<file path="src/rtl/instr_enc.sv">
// ============================================================================
// Module   : instr_enc
// Brief    : Register-access encoder: serialises one read/write request as a
//            command byte then a data byte, returns read data on completion.
//            Optional wait timeout enabled by defining INSTR_ENC_TIMEOUT_EN.
// Revision : 1.0 - initial release
// ============================================================================
`default_nettype none

module instr_enc #(
  parameter int TIMEOUT_CYCLES = 255
) (
  input  logic       clk,
  input  logic       rst,
  input  logic       req_valid,
  output logic       req_ready,
  input  logic       req_rw,
  input  logic [5:0] req_addr,
  input  logic [7:0] req_wdata,
  output logic [7:0] tx_byte,
  output logic       tx_valid,
  input  logic       tx_ready,
  input  logic       rx_sync,
  input  logic [7:0] rx_byte,
  output logic       rsp_valid,
  output logic [7:0] rsp_rdata,
  output logic       rsp_err
);

  typedef enum logic [2:0] {
    IDLE      = 3'd0,
    CMD       = 3'd1,
    CMD_WAIT  = 3'd2,
    DATA      = 3'd3,
    DATA_WAIT = 3'd4,
    RESP      = 3'd5
  } state_t;

  localparam logic [7:0] c_RD_FILL = 8'h00;
  localparam logic [7:0] c_TO_DATA = 8'hFF;

  state_t     r_state;
  state_t     w_next;
  logic       r_rw;
  logic [5:0] r_addr;
  logic [7:0] r_wdata;
  logic       w_in_wait;
  logic       w_timeout;

  // A zero limit has no sensible meaning; such a build keeps the limit unused.
  if (TIMEOUT_CYCLES == 0) begin : g_zero_limit
  end

  assign w_in_wait = (r_state == CMD_WAIT) || (r_state == DATA_WAIT);

`ifdef INSTR_ENC_TIMEOUT_EN
  localparam int                  c_CNT_W = (TIMEOUT_CYCLES > 1) ? $clog2(TIMEOUT_CYCLES) : 1;
  localparam logic [c_CNT_W-1:0] c_LIMIT  = c_CNT_W'(TIMEOUT_CYCLES - 1);
  localparam logic [c_CNT_W-1:0] c_ONE    = c_CNT_W'(1);

  logic [c_CNT_W-1:0] r_wait_cnt;
  logic               r_rsp_err;

  // Counter restarts on every state change, so each wait state starts at zero.
  always_ff @(posedge clk or posedge rst) begin
    if (rst) begin
      r_wait_cnt <= '0;
    end else if (!w_in_wait || (w_next != r_state)) begin
      r_wait_cnt <= '0;
    end else begin
      r_wait_cnt <= r_wait_cnt + c_ONE;
    end
  end

  // rx_sync is tested first in the FSM, so it wins over a simultaneous timeout.
  assign w_timeout = w_in_wait && (r_wait_cnt == c_LIMIT);

  always_ff @(posedge clk or posedge rst) begin
    if (rst) begin
      r_rsp_err <= 1'b0;
    end else if (w_in_wait && !rx_sync && w_timeout) begin
      r_rsp_err <= 1'b1;
    end else if (r_state == DATA_WAIT && rx_sync) begin
      r_rsp_err <= 1'b0;
    end
  end

  assign rsp_err = r_rsp_err;
`else
  assign w_timeout = 1'b0;
  assign rsp_err   = 1'b0;
`endif

  always_ff @(posedge clk or posedge rst) begin
    if (rst) begin
      r_state <= IDLE;
    end else begin
      r_state <= w_next;
    end
  end

  always_comb begin
    w_next    = r_state;
    req_ready = 1'b0;
    tx_valid  = 1'b0;
    rsp_valid = 1'b0;
    case (r_state)
      IDLE: begin
        req_ready = !rst;
        if (req_valid) w_next = CMD;
      end
      CMD: begin
        tx_valid = 1'b1;
        if (tx_ready) w_next = CMD_WAIT;
      end
      CMD_WAIT: begin
        if (rx_sync)        w_next = DATA;
        else if (w_timeout) w_next = RESP;
      end
      DATA: begin
        tx_valid = 1'b1;
        if (tx_ready) w_next = DATA_WAIT;
      end
      DATA_WAIT: begin
        if (rx_sync || w_timeout) w_next = RESP;
      end
      RESP: begin
        rsp_valid = 1'b1;
        w_next    = IDLE;
      end
      default: w_next = IDLE;
    endcase
  end

  // tx_byte is loaded on entry to CMD/DATA and otherwise holds its last value.
  always_ff @(posedge clk or posedge rst) begin
    if (rst) begin
      r_rw      <= 1'b0;
      r_addr    <= 6'd0;
      r_wdata   <= 8'h00;
      tx_byte   <= 8'h00;
      rsp_rdata <= 8'h00;
    end else begin
      case (r_state)
        IDLE: begin
          if (req_valid) begin
            r_rw    <= req_rw;
            r_addr  <= req_addr;
            r_wdata <= req_wdata;
            tx_byte <= {req_rw, 1'b0, req_addr};
          end
        end
        CMD_WAIT: begin
          if (rx_sync) begin
            tx_byte <= r_rw ? r_wdata : c_RD_FILL;
          end else if (w_timeout) begin
            rsp_rdata <= c_TO_DATA;
          end
        end
        DATA_WAIT: begin
          if (rx_sync) begin
            rsp_rdata <= r_rw ? 8'h00 : rx_byte;
          end else if (w_timeout) begin
            rsp_rdata <= c_TO_DATA;
          end
        end
        default: ;
      endcase
    end
  end

  // The latched address only feeds tx_byte at accept time; kept for visibility.
  logic w_addr_unused;
  assign w_addr_unused = ^r_addr;

endmodule

`default_nettype wire

</file>
<file path="config.mk">
export PLATFORM = asap7
export DESIGN_NAME = instr_enc
export DESIGN_NICKNAME = d
export VERILOG_FILES = /design/src/rtl/instr_enc.sv
export SDC_FILE = /design/constraint.sdc
export NUM_CORES = 1
export LEC_CHECK = 0
export BUFFER_PORTS_ARGS = -buffer_cell BUFx2_ASAP7_75t_R
export CORE_UTILIZATION = 46
export CORNER = TC
export CTS_CLUSTER_DIAMETER = 25
export DETAILED_ROUTE_END_ITERATION = 10
export MAX_ROUTING_LAYER = M5
export PLACE_DENSITY = 0.82
export SETUP_SLACK_MARGIN = 2.0
export SYNTH_ARGS = -nofsm -noshare
export SYNTH_HDL_FRONTEND = slang
export SYNTH_SLANG_ARGS = --single-unit
</file>
<file path="constraint.sdc">
# times in ps, capacitances in fF
create_clock -name clk -period 213 [get_ports clk]
set_input_delay 21.3 -clock clk [delete_from_list [all_inputs] [get_ports clk]]
set_output_delay 21.3 -clock clk [all_outputs]
set_load 5 [all_outputs]
</file>
<file path="asap7_excerpts/config.mk">
# Some lines of asap7/config.mk
# The design's config.mk overrides what is set with ?=.
export DONT_USE_CELLS          = *x1p*_ASAP7* *xp*_ASAP7*
export DONT_USE_CELLS          += SDF* ICG*
export IO_PLACER_H             ?= M4
export IO_PLACER_V             ?= M5
export MIN_ROUTING_LAYER       ?= M2
export MIN_CLK_ROUTING_LAYER   ?= M4
export MAX_ROUTING_LAYER       ?= M7
</file>
<file path="asap7_excerpts/tech.lef">
# Some lines of asap7/lef/asap7_tech_1x_201209.lef
LAYER M2
  TYPE ROUTING ;
  DIRECTION HORIZONTAL ;
  WIDTH 0.018 ;
  PITCH 0.045 0.036 ;
END M2
LAYER M3
  TYPE ROUTING ;
  DIRECTION VERTICAL ;
  PITCH 0.036 ;
  WIDTH 0.018 ;
END M3
LAYER M4
  TYPE ROUTING ;
  DIRECTION HORIZONTAL ;
  PITCH 0.048 ;
  WIDTH 0.024 ;
END M4
LAYER M5
  TYPE ROUTING ;
  DIRECTION VERTICAL ;
  PITCH 0.048 ;
  WIDTH 0.024 ;
END M5
LAYER M6
  TYPE ROUTING ;
  DIRECTION HORIZONTAL ;
  PITCH 0.064 ;
  WIDTH 0.032 ;
END M6
LAYER M7
  TYPE ROUTING ;
  DIRECTION VERTICAL ;
  PITCH 0.064 ;
  WIDTH 0.032 ;
  TYPE ROUTING ;
  DIRECTION VERTICAL ;
END M7
# Some lines of asap7/lef/asap7sc7p5t_28_R_1x_220121a.lef
SITE asap7sc7p5t
  CLASS CORE ;
  SIZE 0.054 BY 0.270 ;
END asap7sc7p5t
</file>
<file path="asap7_excerpts/setRC.tcl">
# Some lines of asap7/setRC.tcl
# Resistance in kohm and capacitance in fF, per um of wire. Final timing uses extracted values instead.
set_layer_rc -layer M2 -resistance 4.62311E-02 -capacitance 1.84542E-01
set_layer_rc -layer M3 -resistance 3.63251E-02 -capacitance 1.53955E-01
set_layer_rc -layer M4 -resistance 2.03083E-02 -capacitance 1.89434E-01
set_layer_rc -layer M5 -resistance 1.93005E-02 -capacitance 1.71593E-01
set_layer_rc -layer M6 -resistance 1.18619E-02 -capacitance 1.76146E-01
set_layer_rc -layer M7 -resistance 1.25311E-02 -capacitance 1.47030E-01
set_wire_rc -signal -resistance 3.23151E-02 -capacitance 1.73323E-01
set_wire_rc -clock -resistance 5.13971E-02 -capacitance 1.44549E-01
</file>
<file path="asap7_excerpts/cells.lib">
/* Parts of the Liberty data used for synthesis and timing (excerpt, values as in the source).
   Cells: for some kinds of gate, the type with the most total area after synthesis (run 1). Some
   cells of the worst setup path after synthesis (run 1) are included. Delay tables are given for
   some arcs of that path. The other tables are samples, cut to their first index points. Units and
   nominal conditions, the same in each file, are given once. Everything else is left out. */
/* asap7/lib/NLDM/asap7sc7p5t_AO_RVT_TT_nldm_211120.lib.gz */
library (asap7sc7p5t_AO_RVT_TT_nldm_211120) {
  delay_model : table_lookup;
  capacitive_load_unit (1,ff);
  leakage_power_unit : "1pW";
  time_unit : "1ps";
  voltage_unit : "1V";
  nom_temperature : 25;
  nom_voltage : 0.7;
  operating_conditions (PVT_0P7V_25C) {
    process : 1;
    temperature : 25;
    voltage : 0.7;
  }
  cell (AO21x1_ASAP7_75t_R) {
    area : 0.08748;
    leakage_power () {
      value : 121.333;
    }
    pin (Y) {
      direction : output;
      function : "(A1 * A2) + (B)";
      max_capacitance : 46.08;
    }
    pin (A1) {
      direction : input;
      capacitance : 0.556025;
    }
    pin (A2) {
      direction : input;
      capacitance : 0.57002;
    }
    pin (B) {
      direction : input;
      capacitance : 0.570737;
    }
  }
}
/* asap7/lib/NLDM/asap7sc7p5t_INVBUF_RVT_TT_nldm_220122.lib.gz */
library (asap7sc7p5t_INVBUF_RVT_TT_nldm_211120) {
  lu_table_template (delay_template_7x7_x1) {
    variable_1 : input_net_transition;
    variable_2 : total_output_net_capacitance;
  }
  cell (BUFx6f_ASAP7_75t_R) {
    area : 0.1458;
    pin (Y) {
      direction : output;
      function : "A";
      max_capacitance : 184.32;
      timing () {
        related_pin : "A";
        timing_sense : positive_unate;
        timing_type : combinational;
        cell_fall (delay_template_7x7_x1) {
          index_1 ("5, 10, 20, 40, 80, 160, 320");
          index_2 ("2.88, 5.76, 11.52, 23.04, 46.08, 92.16, 184.32");
          values ( \
            "15.8558, 18.1043, 21.8641, 28.5753, 41.4033, 66.7055, 117.228", \
            "17.6858, 19.9362, 23.7036, 30.4251, 43.2495, 68.5685, 119.083", \
            "21.2604, 23.4789, 27.2467, 33.9522, 46.7578, 72.028, 122.543", \
            "27.2737, 29.6023, 33.501, 40.2615, 53.0502, 78.4474, 128.971", \
            "35.5785, 38.1133, 42.1747, 49.1103, 61.9839, 87.2891, 137.748", \
            "46.8189, 49.6562, 54.0969, 61.3466, 74.2953, 99.6163, 150.213", \
            "62.2754, 65.5446, 70.569, 78.3292, 91.6669, 116.761, 167" \
          );
        }
      }
    }
    pin (A) {
      direction : input;
      capacitance : 1.20287;
    }
  }
}
/* asap7/lib/NLDM/asap7sc7p5t_SEQ_RVT_TT_nldm_220123.lib */
library (asap7sc7p5t_SEQ_RVT_TT_nldm_220123) {
  lu_table_template (delay_template_7x7) {
    variable_1 : input_net_transition;
    variable_2 : total_output_net_capacitance;
  }
  power_lut_template (passive_power_template_7x1) {
    variable_1 : input_transition_time;
  }
  cell (DFFASRHQNx1_ASAP7_75t_R) {
    area : 0.37908;
    leakage_power () {
      value : 288.555;
    }
    pin (QN) {
      direction : output;
      function : "IQN";
      max_capacitance : 46.08;
      timing () {
        related_pin : "CLK";
        timing_sense : non_unate;
        timing_type : rising_edge;
        cell_fall (delay_template_7x7) {
          index_1 ("5, 10, 20, 40, 80, 160, 320");
          index_2 ("0.72, 1.44, 2.88, 5.76, 11.52, 23.04, 46.08");
          values ( \
            "52.3163, 58.133, 67.2161, 80.6453, 102.26, 141.037, 216.121", \
            "54.0278, 59.8579, 68.9454, 82.3745, 103.994, 142.767, 217.848", \
            "57.3852, 63.2169, 72.3062, 85.7377, 107.359, 146.133, 221.215", \
            "63.0432, 68.8819, 77.9739, 91.4094, 113.046, 151.79, 226.828", \
            "71.2421, 77.1001, 86.1947, 99.6339, 121.274, 160.028, 235.072", \
            "82.509, 88.3227, 97.4044, 110.844, 132.466, 171.227, 246.26", \
            "97.6352, 103.419, 112.47, 125.896, 147.549, 186.348, 261.403" \
          );
        }
      }
    }
    pin (CLK) {
      direction : input;
      capacitance : 0.462899;
      internal_power () {
        when : "(!D * !RESETN * !SETN * !QN)";
        rise_power (passive_power_template_7x1) {
          index_1 ("5, 10");
          values ( \
            "0.267014, 0.264108" \
          );
        }
      }
    }
    pin (D) {
      direction : input;
      capacitance : 0.561679;
    }
    pin (RESETN) {
      direction : input;
      capacitance : 0.73979;
    }
    pin (SETN) {
      direction : input;
      capacitance : 1.07945;
    }
    ff (IQN,IQNN) {
      clear : "!SETN";
      clocked_on : "CLK";
      next_state : "!D";
      preset : "!RESETN";
    }
  }
}
/* asap7/lib/NLDM/asap7sc7p5t_SIMPLE_RVT_TT_nldm_211120.lib.gz */
library (asap7sc7p5t_SIMPLE_RVT_TT_nldm_211120) {
  cell (AND3x1_ASAP7_75t_R) {
    area : 0.08748;
    leakage_power () {
      value : 100.76;
    }
    pin (Y) {
      direction : output;
      function : "(A * B * C)";
      max_capacitance : 46.08;
    }
    pin (A) {
      direction : input;
      capacitance : 0.589755;
    }
    pin (B) {
      direction : input;
      capacitance : 0.553015;
    }
    pin (C) {
      direction : input;
      capacitance : 0.55229;
    }
  }
}
</file>
# After elaboration in Yosys (flattened, before gate mapping)

Cells that the tools add are included.

Input bits: 28
Logic and storage cells: 38
Output and inout port bits: 20
Register bits: 28

Mux-type cells: 15
Reduce and logical (&&, ||, !) cells: 8
Eq/ne operators: 10

Operators with widths:

| cell                                                             | number |
|---|---|
| 8-bit two-way mux                                                | 5 |
| 8-bit case mux with 2 select lines                               | 1 |
| 3-bit two-way mux                                                | 5 |
| 3-bit case mux with 5 select lines                               | 1 |
| 2-bit != test (second input constant)                            | 5 |
| 3-bit by 2-bit == test with 1-bit output (second input constant) | 2 |
| 3-bit == test (second input constant)                            | 2 |
| 5-bit AND reduction                                              | 1 |
| 2-bit AND reduction                                              | 2 |
| 3-bit by 1-bit == test with 1-bit output (second input constant) | 1 |
| 3-bit zero test                                                  | 1 |
| 1-bit two-way mux                                                | 3 |
| 3-bit AND reduction                                              | 1 |
| 2-bit nonzero test                                               | 1 |
| 2-bit OR reduction                                               | 1 |
| 1-bit zero test                                                  | 1 |

# Depth between registers and ports, before layout

Gate-level depths: netlist (run 1).

Depth after elaboration: 3
Gate-level depth with buffers: 6
Gate-level depth less buffers: 4

# Worst setup path after synthesis (run 1)

OpenSTA, ideal clock, no wires.

Path type: reg-to-reg
Start point: reg r_state[1]
End point: reg tx_byte[0]
Path buffers: 2
Cell stages (with the launch flop): 7
Library setup time: 21.1 ps
Path slack: 0.7 ps
Clock period less this slack: 212.3 ps
Data arrival time: 191.3 ps
Cell sequence: DFFASRHQNx1 -> BUFx6f -> INVx1 -> AO21x1 -> AND3x1 -> BUFx6f -> OA222x2

Longest elaborated chain between the ends: 3
Elaborated cells on any way between the ends: 7
Those cells by class: eq/ne (3); mux (1); reduce/logical (3)

RTL lines:

| item                                                                               | RTL line | text |
|---|---|---|
| start: declaration                                                                 | 42       | `state_t r_state;` |
| start signal: assignment                                                           | 98       | `r_state <= w_next;` |
| 3-bit by 2-bit == test with 1-bit output / 3-bit zero test (equally long branches) | 144      | `case (r_state)` |
| 2-bit != test (no source line) / 2-bit nonzero test (equally long branches)        | --       |  |
| 3-bit AND reduction (no source line)                                               | --       |  |
| end signal: assignment                                                             | 150      | `tx_byte <= {req_rw, 1'b0, req_addr};` |
| end signal: assignment                                                             | 155      | `tx_byte <= r_rw ? r_wdata : c_RD_FILL;` |
| end: declaration                                                                   | 20       | `output logic [7:0] tx_byte,` |

Parallel ways exist; a longest one is shown, timed or not.
A chain may end at the register's enable or synchronous reset.

# Worst setup path in the final report (run 1)

Start point: reg r_state[0]
End point: out rsp_valid

Longest elaborated chain between the ends: 2

RTL lines:

| item              | RTL line | text |
|---|---|---|
| 3-bit == test     | 107      | `case (r_state)` |
| 1-bit two-way mux | 107      |  |
| end: declaration  | 25       | `output logic rsp_valid,` |

Every way passes these cells.

# The excerpt's cells in the synthesized netlist (run 1)

Instances and area:

| cell type        | number | area of all instances (µm²) |
|---|---|---|
| DFFASRHQNx1      | 28     | 10.614 |
| AO21x1           | 15     | 1.312 |
| AND3x1           | 12     | 1.050 |
| BUFx6f           | 2      | 0.292 |
| other types (21) | 74     | 6.255 |
| all cells        | 131    | 19.523 |

# Slew, load and delay along the worst setup path after synthesis (run 1)

OpenSTA, ideal clock, no wires.

Path type: reg-to-reg
Launch clock arrival: 0.0 ps

Arc by arc:

| cell type   | timing arc | edge in and out | slew at the input (ps) | fanout | load capacitance (fF) | arc delay (ps) | output arrival (ps) |
|---|---|---|---|---|---|---|---|
| DFFASRHQNx1 | CLK -> QN  | rise -> fall    | 0.0                    | 1      | 1.20                  | 54.5           | 54.5 |
| BUFx6f      | A -> Y     | fall -> fall    | 25.6                   | 9      | 5.43                  | 24.9           | 79.4 |
| INVx1       | A -> Y     | fall -> rise    | 11.3                   | 3      | 1.60                  | 12.7           | 92.2 |
| AO21x1      | A1 -> Y    | rise -> rise    | 17.2                   | 1      | 0.55                  | 18.6           | 110.8 |
| AND3x1      | C -> Y     | rise -> rise    | 9.7                    | 1      | 1.20                  | 26.7           | 137.5 |
| BUFx6f      | A -> Y     | rise -> rise    | 17.7                   | 9      | 5.25                  | 21.0           | 158.5 |
| OA222x2     | C1 -> Y    | rise -> rise    | 12.2                   | 1      | 0.56                  | 32.8           | 191.3 |

Data arrival time: 191.3 ps
Data required time: 191.9 ps
Path slack: 0.7 ps

==> results of run 1 <==
metal layers:
layer | wire, um | part of all wire [%] | up-vias
M4 | 55 | 12 | 19
M7 | 0 | 0 | -
M3 | 230 | 49 | 112
M2 | 161 | 35 | 880
M5 | 18 | 3.9 | 0
M6 | 0 | 0 | 0
M1 | - | - | 644
sequential cells by signal, indices dropped and copies added (netlist names):
register,count
rsp_rdata,8
r_state,3
r_wdata,8
r_rw,1
tx_byte,8
synth_stat cells:
cell / count / area [um^2]
OA222x2: 6 / 1.05
BUFx6f: 2 / 0.292
OR2x2: 1 / 0.0875
OA21x2: 8 / 0.816
OR3x1: 2 / 0.175
OAI21x1: 1 / 0.117
OA211x2: 1 / 0.117
AND2x4: 1 / 0.146
AND3x1: 12 / 1.05
BUFx4f: 1 / 0.117
BUFx3: 1 / 0.0875
NOR2x1: 6 / 0.525
AO21x1: 15 / 1.31
AND4x2: 1 / 0.117
DFFASRHQNx1: 28 / 10.6
TIEHIx1: 1 / 0.0437
OR2x4: 1 / 0.117
OR5x1: 1 / 0.117
AND2x2: 4 / 0.350
NAND2x2: 1 / 0.146
NAND2x1: 9 / 0.787
BUFx2: 2 / 0.146
AND3x2: 1 / 0.102
TIELOx1: 1 / 0.0437
INVx1: 24 / 1.05
how the worst min path moves through the flow:
stage / start / endpoint / slack (ps) / cells past startpoint
after floorplan: req_wdata[0] / r_wdata[0] / 32 / 1
after global placement: req_wdata[0] / r_wdata[0] / 48 / 2
after detailed placement: req_wdata[3] / r_wdata[3] / 49 / 2
after CTS: req_wdata[6] / r_wdata[6] / 1 / 3
after global routing: tx_ready / r_state[2] / 0.1 / 3
final: req_wdata[4] / r_wdata[4] / 1 / 3
cell type report:
cell class              instances  area [um^2]
clock buffers                   3        0.219
well taps                      46         1.34
multi-input cells              73         8.19
fillers                       192         9.77
tie cells                      29         1.27
repair buffers                 93         7.71
flip-flops and latches         28         10.6
inverters                      24         1.12
cell families after synthesis:
group / count (synthesis) / share of synthesized area [%]
AND/OR/NAND/NOR: 40 / 19.0
AO/OA/AOI/OAI: 31 / 17.5
buffers and inverters: 30 / 8.66
flip-flops: 28 / 54.4
other: 2 / 0.448
worst min-delay path, delay by kind of cell:
family | cells | cell delay [ps]
AO/OA/AOI/OAI | 1 | 22
buffers and inverters | 2 | 32
per-stage QoR:
| stage | instance area [um^2] | setup WS (ps) | cells |
|---|---|---|---|
| detailed placement | 25.9 | -7.83 | 256 |
| floorplan | 20.7 | 3.32 | 158 |
| CTS | 29.6 | -27.7 | 291 |
| global route | 30.5 | -31.1 | 296 |
| global placement | 25.9 | -5.78 | 256 |
| finish | 30.5 | -25.2 | 296 |
repair_timing:
item,CTS,global route
gates resized for setup,24,13
setup buffers,8,1
endpoints found under the hold margin,22,4
hold buffers,22,4
endpoints found under the setup margin,25,29
cloned,2,1
pin swaps,4,6
power breakdown:
part / internal (mW) / switching (mW)
Combinational: 0.293 / 0.269
Clock: 0.0148 / 0.0422
Sequential: 0.241 / 0.0431
==> summary.txt, run 1 <==
Routing
  • First-pass detailed-route iteration total: 4
  • WL final: 465 um
  • Vias/cell: 5.59
  • Routed len/inst: 1.57 um
  • Via count: 1655
  • DRC: 0
  • DRT antenna net count: 0
  • DR iter-0 viols: 26

Clocking
  • Worst-case clock buffer depth: 2
  • Clock sinks: 28
  • Root Buffer: BUFx2
  • Clock latency at the later pin of the worst-skew pair: 50 ps
  • CTS Buf Count: 3
  • Clock tree from TritonCTS: done
  • Clk slew on worst S/H paths: 43 ps
  • H-tree depth: 1

STA
  • Slew headroom: 75.1%
  • Setup-failing EPs final: 25
  • Final WS setup: -25.2 ps
  • Pins over their slew limit: 0
  • Tmin final: 238 ps
  • Worst hold slack: 1.39 ps
  • Max Clock Skew: 5.23 ps
  • Fin Setup TNS: -348 ps
  • Worst-Margin Slew: 79.6 ps
  • Fin crit share: 112%
  • Hold Violations, Final: 0
  • RSZ-0062 raised after global routing: true
  • Fmax: 4.20 GHz

Logic synthesis
  • Avg Inst Size Synth: 0.149 um^2
  • Synth Cell Area: 19.5 um^2
  • Flip-flop and latch count after synthesis: 28
  • Synth unique cells: 25
  • Sequential area share after synthesis: 54.4%
  • Syn Inst Count: 131
  • Synth Warn #: 1

Placement
  • Post-DP HPWL: 304 um
  • Port buffer count: 46
  • GP Congestion: 0.563

Global routing
  • M3 global-route usage: 16.7%
  • First-pass GRT wire length: 713 um
  • GRT busiest layer: M2
  • Global route overflow: 0
  • All-Layer GR Usage: 10.8%
  • Largest net degree at the start of global routing: 29
  • Vias in the first global route: 1551
  • M4 usage: 2.92%
  • M2 Track Usage GR: 18.2%

Critical path
  • CP max FO: 3
  • CP bufs+invs: 3
  • Critical Path RT: 192 ps
  • RR Endpoint: tx_byte[4]
  • CP peak stage delay: 75 ps
  • CP max stage cell: DFFASRHQNx1
  • Worst r2r src: r_state[2]
  • Crit-path cells: BUFx3, INVx3, AND3x1, BUFx3
  • Critical path type: reg2out
  • Stages on worst setup path: 4
  • Crit path top cell by count: BUFx3
  • Worst setup endpoint: rsp_valid
  • CP Capture Type: output pin
  • Crit path DAT: 217 ps
  • Startpoint Class: flip-flop
  • Crit path max-delay family: flip-flops
  • Crit path from: r_state[0]
  • R2R depth: 6
  • Reg-to-reg setup timing slack: -20 ps

Floorplanning
  • Die area: 72.5 um^2
  • Core Area: 40.2 um^2
  • Die X-Extent: 8.51 um
  • Rows: 23
  • I/O pin cnt: 48
  • Die height: 8.51 um
  • Initial Utilization: 48.5%

Hold path
  • Hold Crit Class: in2reg

Final layout
  • Highest-count cells in the layout ignoring fill and taps: BUFx2, DFFASRHQNx1, TIEHIx1, INVx1, AO21x1
  • Commonest non-fill, non-tap cell in the layout: BUFx2
  • Number of diodes: 0
  • Fin nets: 280
  • Fin util: 75.7%
  • Layout cell share with drive strength beyond 1: 53.6%
  • Area delta synth->final: 56.1%

Run status
  • Failing checks: negative setup slack
  • Outcome: complete, but fails checks

Power
  • Total Power: 0.903 mW
  • Leak: 23.1 nW
  • PwrDens: 29600 nW/um^2
  • Max rail drop VDD: 9.92 mV

Job
  • Max-cap violations: 0
No activity file was read; power rests on OpenSTA's default activity.
==> run 2, diff against run 1 <==
--- a/config.mk
+++ b/config.mk
@@ -6,12 +6,12 @@
 export NUM_CORES = 1
 export LEC_CHECK = 0
 export BUFFER_PORTS_ARGS = -buffer_cell BUFx2_ASAP7_75t_R
-export CORE_UTILIZATION = 46
+export CORE_UTILIZATION = 30
 export CORNER = TC
 export CTS_CLUSTER_DIAMETER = 25
 export DETAILED_ROUTE_END_ITERATION = 10
 export MAX_ROUTING_LAYER = M5
-export PLACE_DENSITY = 0.82
+export PLACE_DENSITY = 0.61
 export SETUP_SLACK_MARGIN = 2.0
 export SYNTH_ARGS = -nofsm -noshare
 export SYNTH_HDL_FRONTEND = slang
==> summary.txt, run 2 (synthesis results as in run 1) <==
STA
  • Max Clock Skew: 4.83 ps
  • Slew headroom: 73.5%
  • Fin crit share: 113%
  • Pins over their slew limit: 0
  • Hold Violations, Final: 0
  • Worst-Margin Slew: 84.7 ps
  • Fin Setup TNS: -437 ps
  • Final WS setup: -26.7 ps
  • Setup-failing EPs final: 28
  • Tmin final: 240 ps
  • Fmax: 4.17 GHz
  • RSZ-0062 raised after global routing: true

Critical path
  • Worst setup endpoint: rsp_valid
  • CP bufs+invs: 3
  • CP peak stage delay: 75 ps
  • CP max FO: 4
  • R2R depth: 5
  • CP Capture Type: output pin
  • Reg-to-reg setup timing slack: -26 ps
  • Startpoint Class: flip-flop
  • RR Endpoint: tx_byte[5]
  • Crit-path cells: BUFx3, BUFx6f, AND3x1, BUFx3
  • Crit path from: r_state[1]
  • Stages on worst setup path: 4
  • Crit path max-delay family: flip-flops
  • Crit path DAT: 218 ps
  • Crit path top cell by count: BUFx3
  • Critical Path RT: 192 ps
  • Worst r2r src: r_state[0]
  • CP max stage cell: DFFASRHQNx1
  • Critical path type: reg2out

Final layout
  • Reg area: 10.6 um^2
  • Number of diodes: 0
  • Highest-count cells in the layout ignoring fill and taps: BUFx2, DFFASRHQNx1, TIEHIx1, INVx1, AO21x1
  • Fill cells: 364
  • Layout cell share with drive strength beyond 1: 53.1%
  • Commonest non-fill, non-tap cell in the layout: BUFx2
  • Area delta synth->final: 56.9%
  • Fin util: 49.0%
  • Largest regs: r_wdata x8, rsp_rdata x8, tx_byte x8
  • Footprint of the multi-input gates: 7.65 um^2
  • Fin nets: 285

Routing
  • M2 wire length: 155 um
  • Vias/cell: 5.03
  • First-pass detailed-route iteration total: 3
  • Routed len/inst: 1.35 um
  • DRC: 0
  • Via count: 1578
  • DR iter-0 viols: 37
  • WL final: 424 um
  • WL M3: 208 um
  • WL M4: 35 um
  • DRT antenna net count: 0

Global routing
  • Largest net degree at the start of global routing: 29
  • M4 usage: 2.27%
  • Global route overflow: 0
  • All-Layer GR Usage: 7.00%
  • M3 global-route usage: 10.8%
  • M2 Track Usage GR: 11.2%
  • Vias in the first global route: 1582
  • First-pass GRT wire length: 693 um
  • GRT busiest layer: M2

Power
  • Max rail drop VDD: 5.67 mV
  • Leak: 22.4 nW
  • PwrDens: 28000 nW/um^2

Job
  • Max-cap violations: 0

Clocking
  • Root Buffer: BUFx2
  • Clock latency at the later pin of the worst-skew pair: 52 ps
  • CTS Buf Count: 3
  • Worst-case clock buffer depth: 2
  • Clock sinks: 28
  • H-tree depth: 1
  • Clk slew on worst S/H paths: 51 ps
  • Clock tree from TritonCTS: done

Placement
  • Port buffer count: 46
  • GP Congestion: 0.536
  • Post-DP HPWL: 314 um

Run status
  • Failing checks: negative setup slack
  • Outcome: complete, but fails checks

Floorplanning
  • Initial Utilization: 31.2%
  • Rows: 29
  • Die height: 10.1 um
  • Die X-Extent: 10.1 um
  • Core Area: 62.6 um^2
  • I/O pin cnt: 48
  • Die area: 101 um^2

Hold path
  • Hold Crit Class: in2async
run 2: changes by cell type in the layout (fill, tap and decap cells not counted), sizes merged:
cell | before | now
BUF | 96 | 103
INV | 24 | 25
NAND2 | 11 | 10
AND4 | 2 | 1
run 2: layout make-up:
type / instances / area share (%)
tie cells: 29 / 4.14
clock buffers: 3 / 0.714
multi-input cells: 71 / 25.0
inverters: 24 / 3.47
flip-flops and latches: 28 / 34.7
well taps: 58 / 5.52
repair buffers: 100 / 26.3
clock inverters: 1 / 0.238
run 2: timing repair:
item	in CTS	in global routing
setup endpoints to repair	26	28
pin swaps	1	6
hold buffers	31	6
cloned	1	0
gates resized for setup	17	6
hold endpoints to repair	24	6
setup buffers	5	0
run 2: report_power, final:
part           internal [mW]  switching [mW]  leakage (nW)  total [mW]
registers              0.241          0.0441          4.86       0.285
logic                  0.265           0.241          17.2       0.506
clock network         0.0168          0.0486         0.281      0.0655
run 2: worst min path at each step:
| stage | end | cells past startpoint | slack (ps) |
|---|---|---|---|
| floorplan | r_wdata[0] | 1 | 32 |
| global placement | r_wdata[5] | 2 | 48 |
| finish | rsp_rdata[1] | 3 | 1 |
| CTS | r_rw | 3 | 0.2 |
| global route | tx_byte[5] | 3 | 0.6 |
| detailed placement | r_wdata[1] | 2 | 49 |
run 2: metrics by stage:
stage | std cells | total power, mW | instance area [um^2] | setup WS (ps) | hold slack, ps
after floorplan | 158 | 0.621 | 20.7 | 3.32 | 32.0
after global placement | 267 | 0.715 | 26.2 | -8.17 | 48.4
after detailed placement | 267 | 0.717 | 26.2 | -10.9 | 48.5
after CTS | 308 | 0.845 | 29.8 | -28.1 | 0.250
after global routing | 314 | 0.889 | 30.6 | -35.7 | 0.631
final | 314 | 0.857 | 30.6 | -26.7 | 1.50
run 2: metal layers:
layer	up-vias	part of all wire [%]
M1	651	-
M2	829	37
M3	73	49
M4	25	8.3
M5	0	5.9
M6	0	0
M7	-	0
run 2: worst min-delay path: stages:
cell	delay [ps]
BUFx2	15
INVx1	13
BUFx3	47
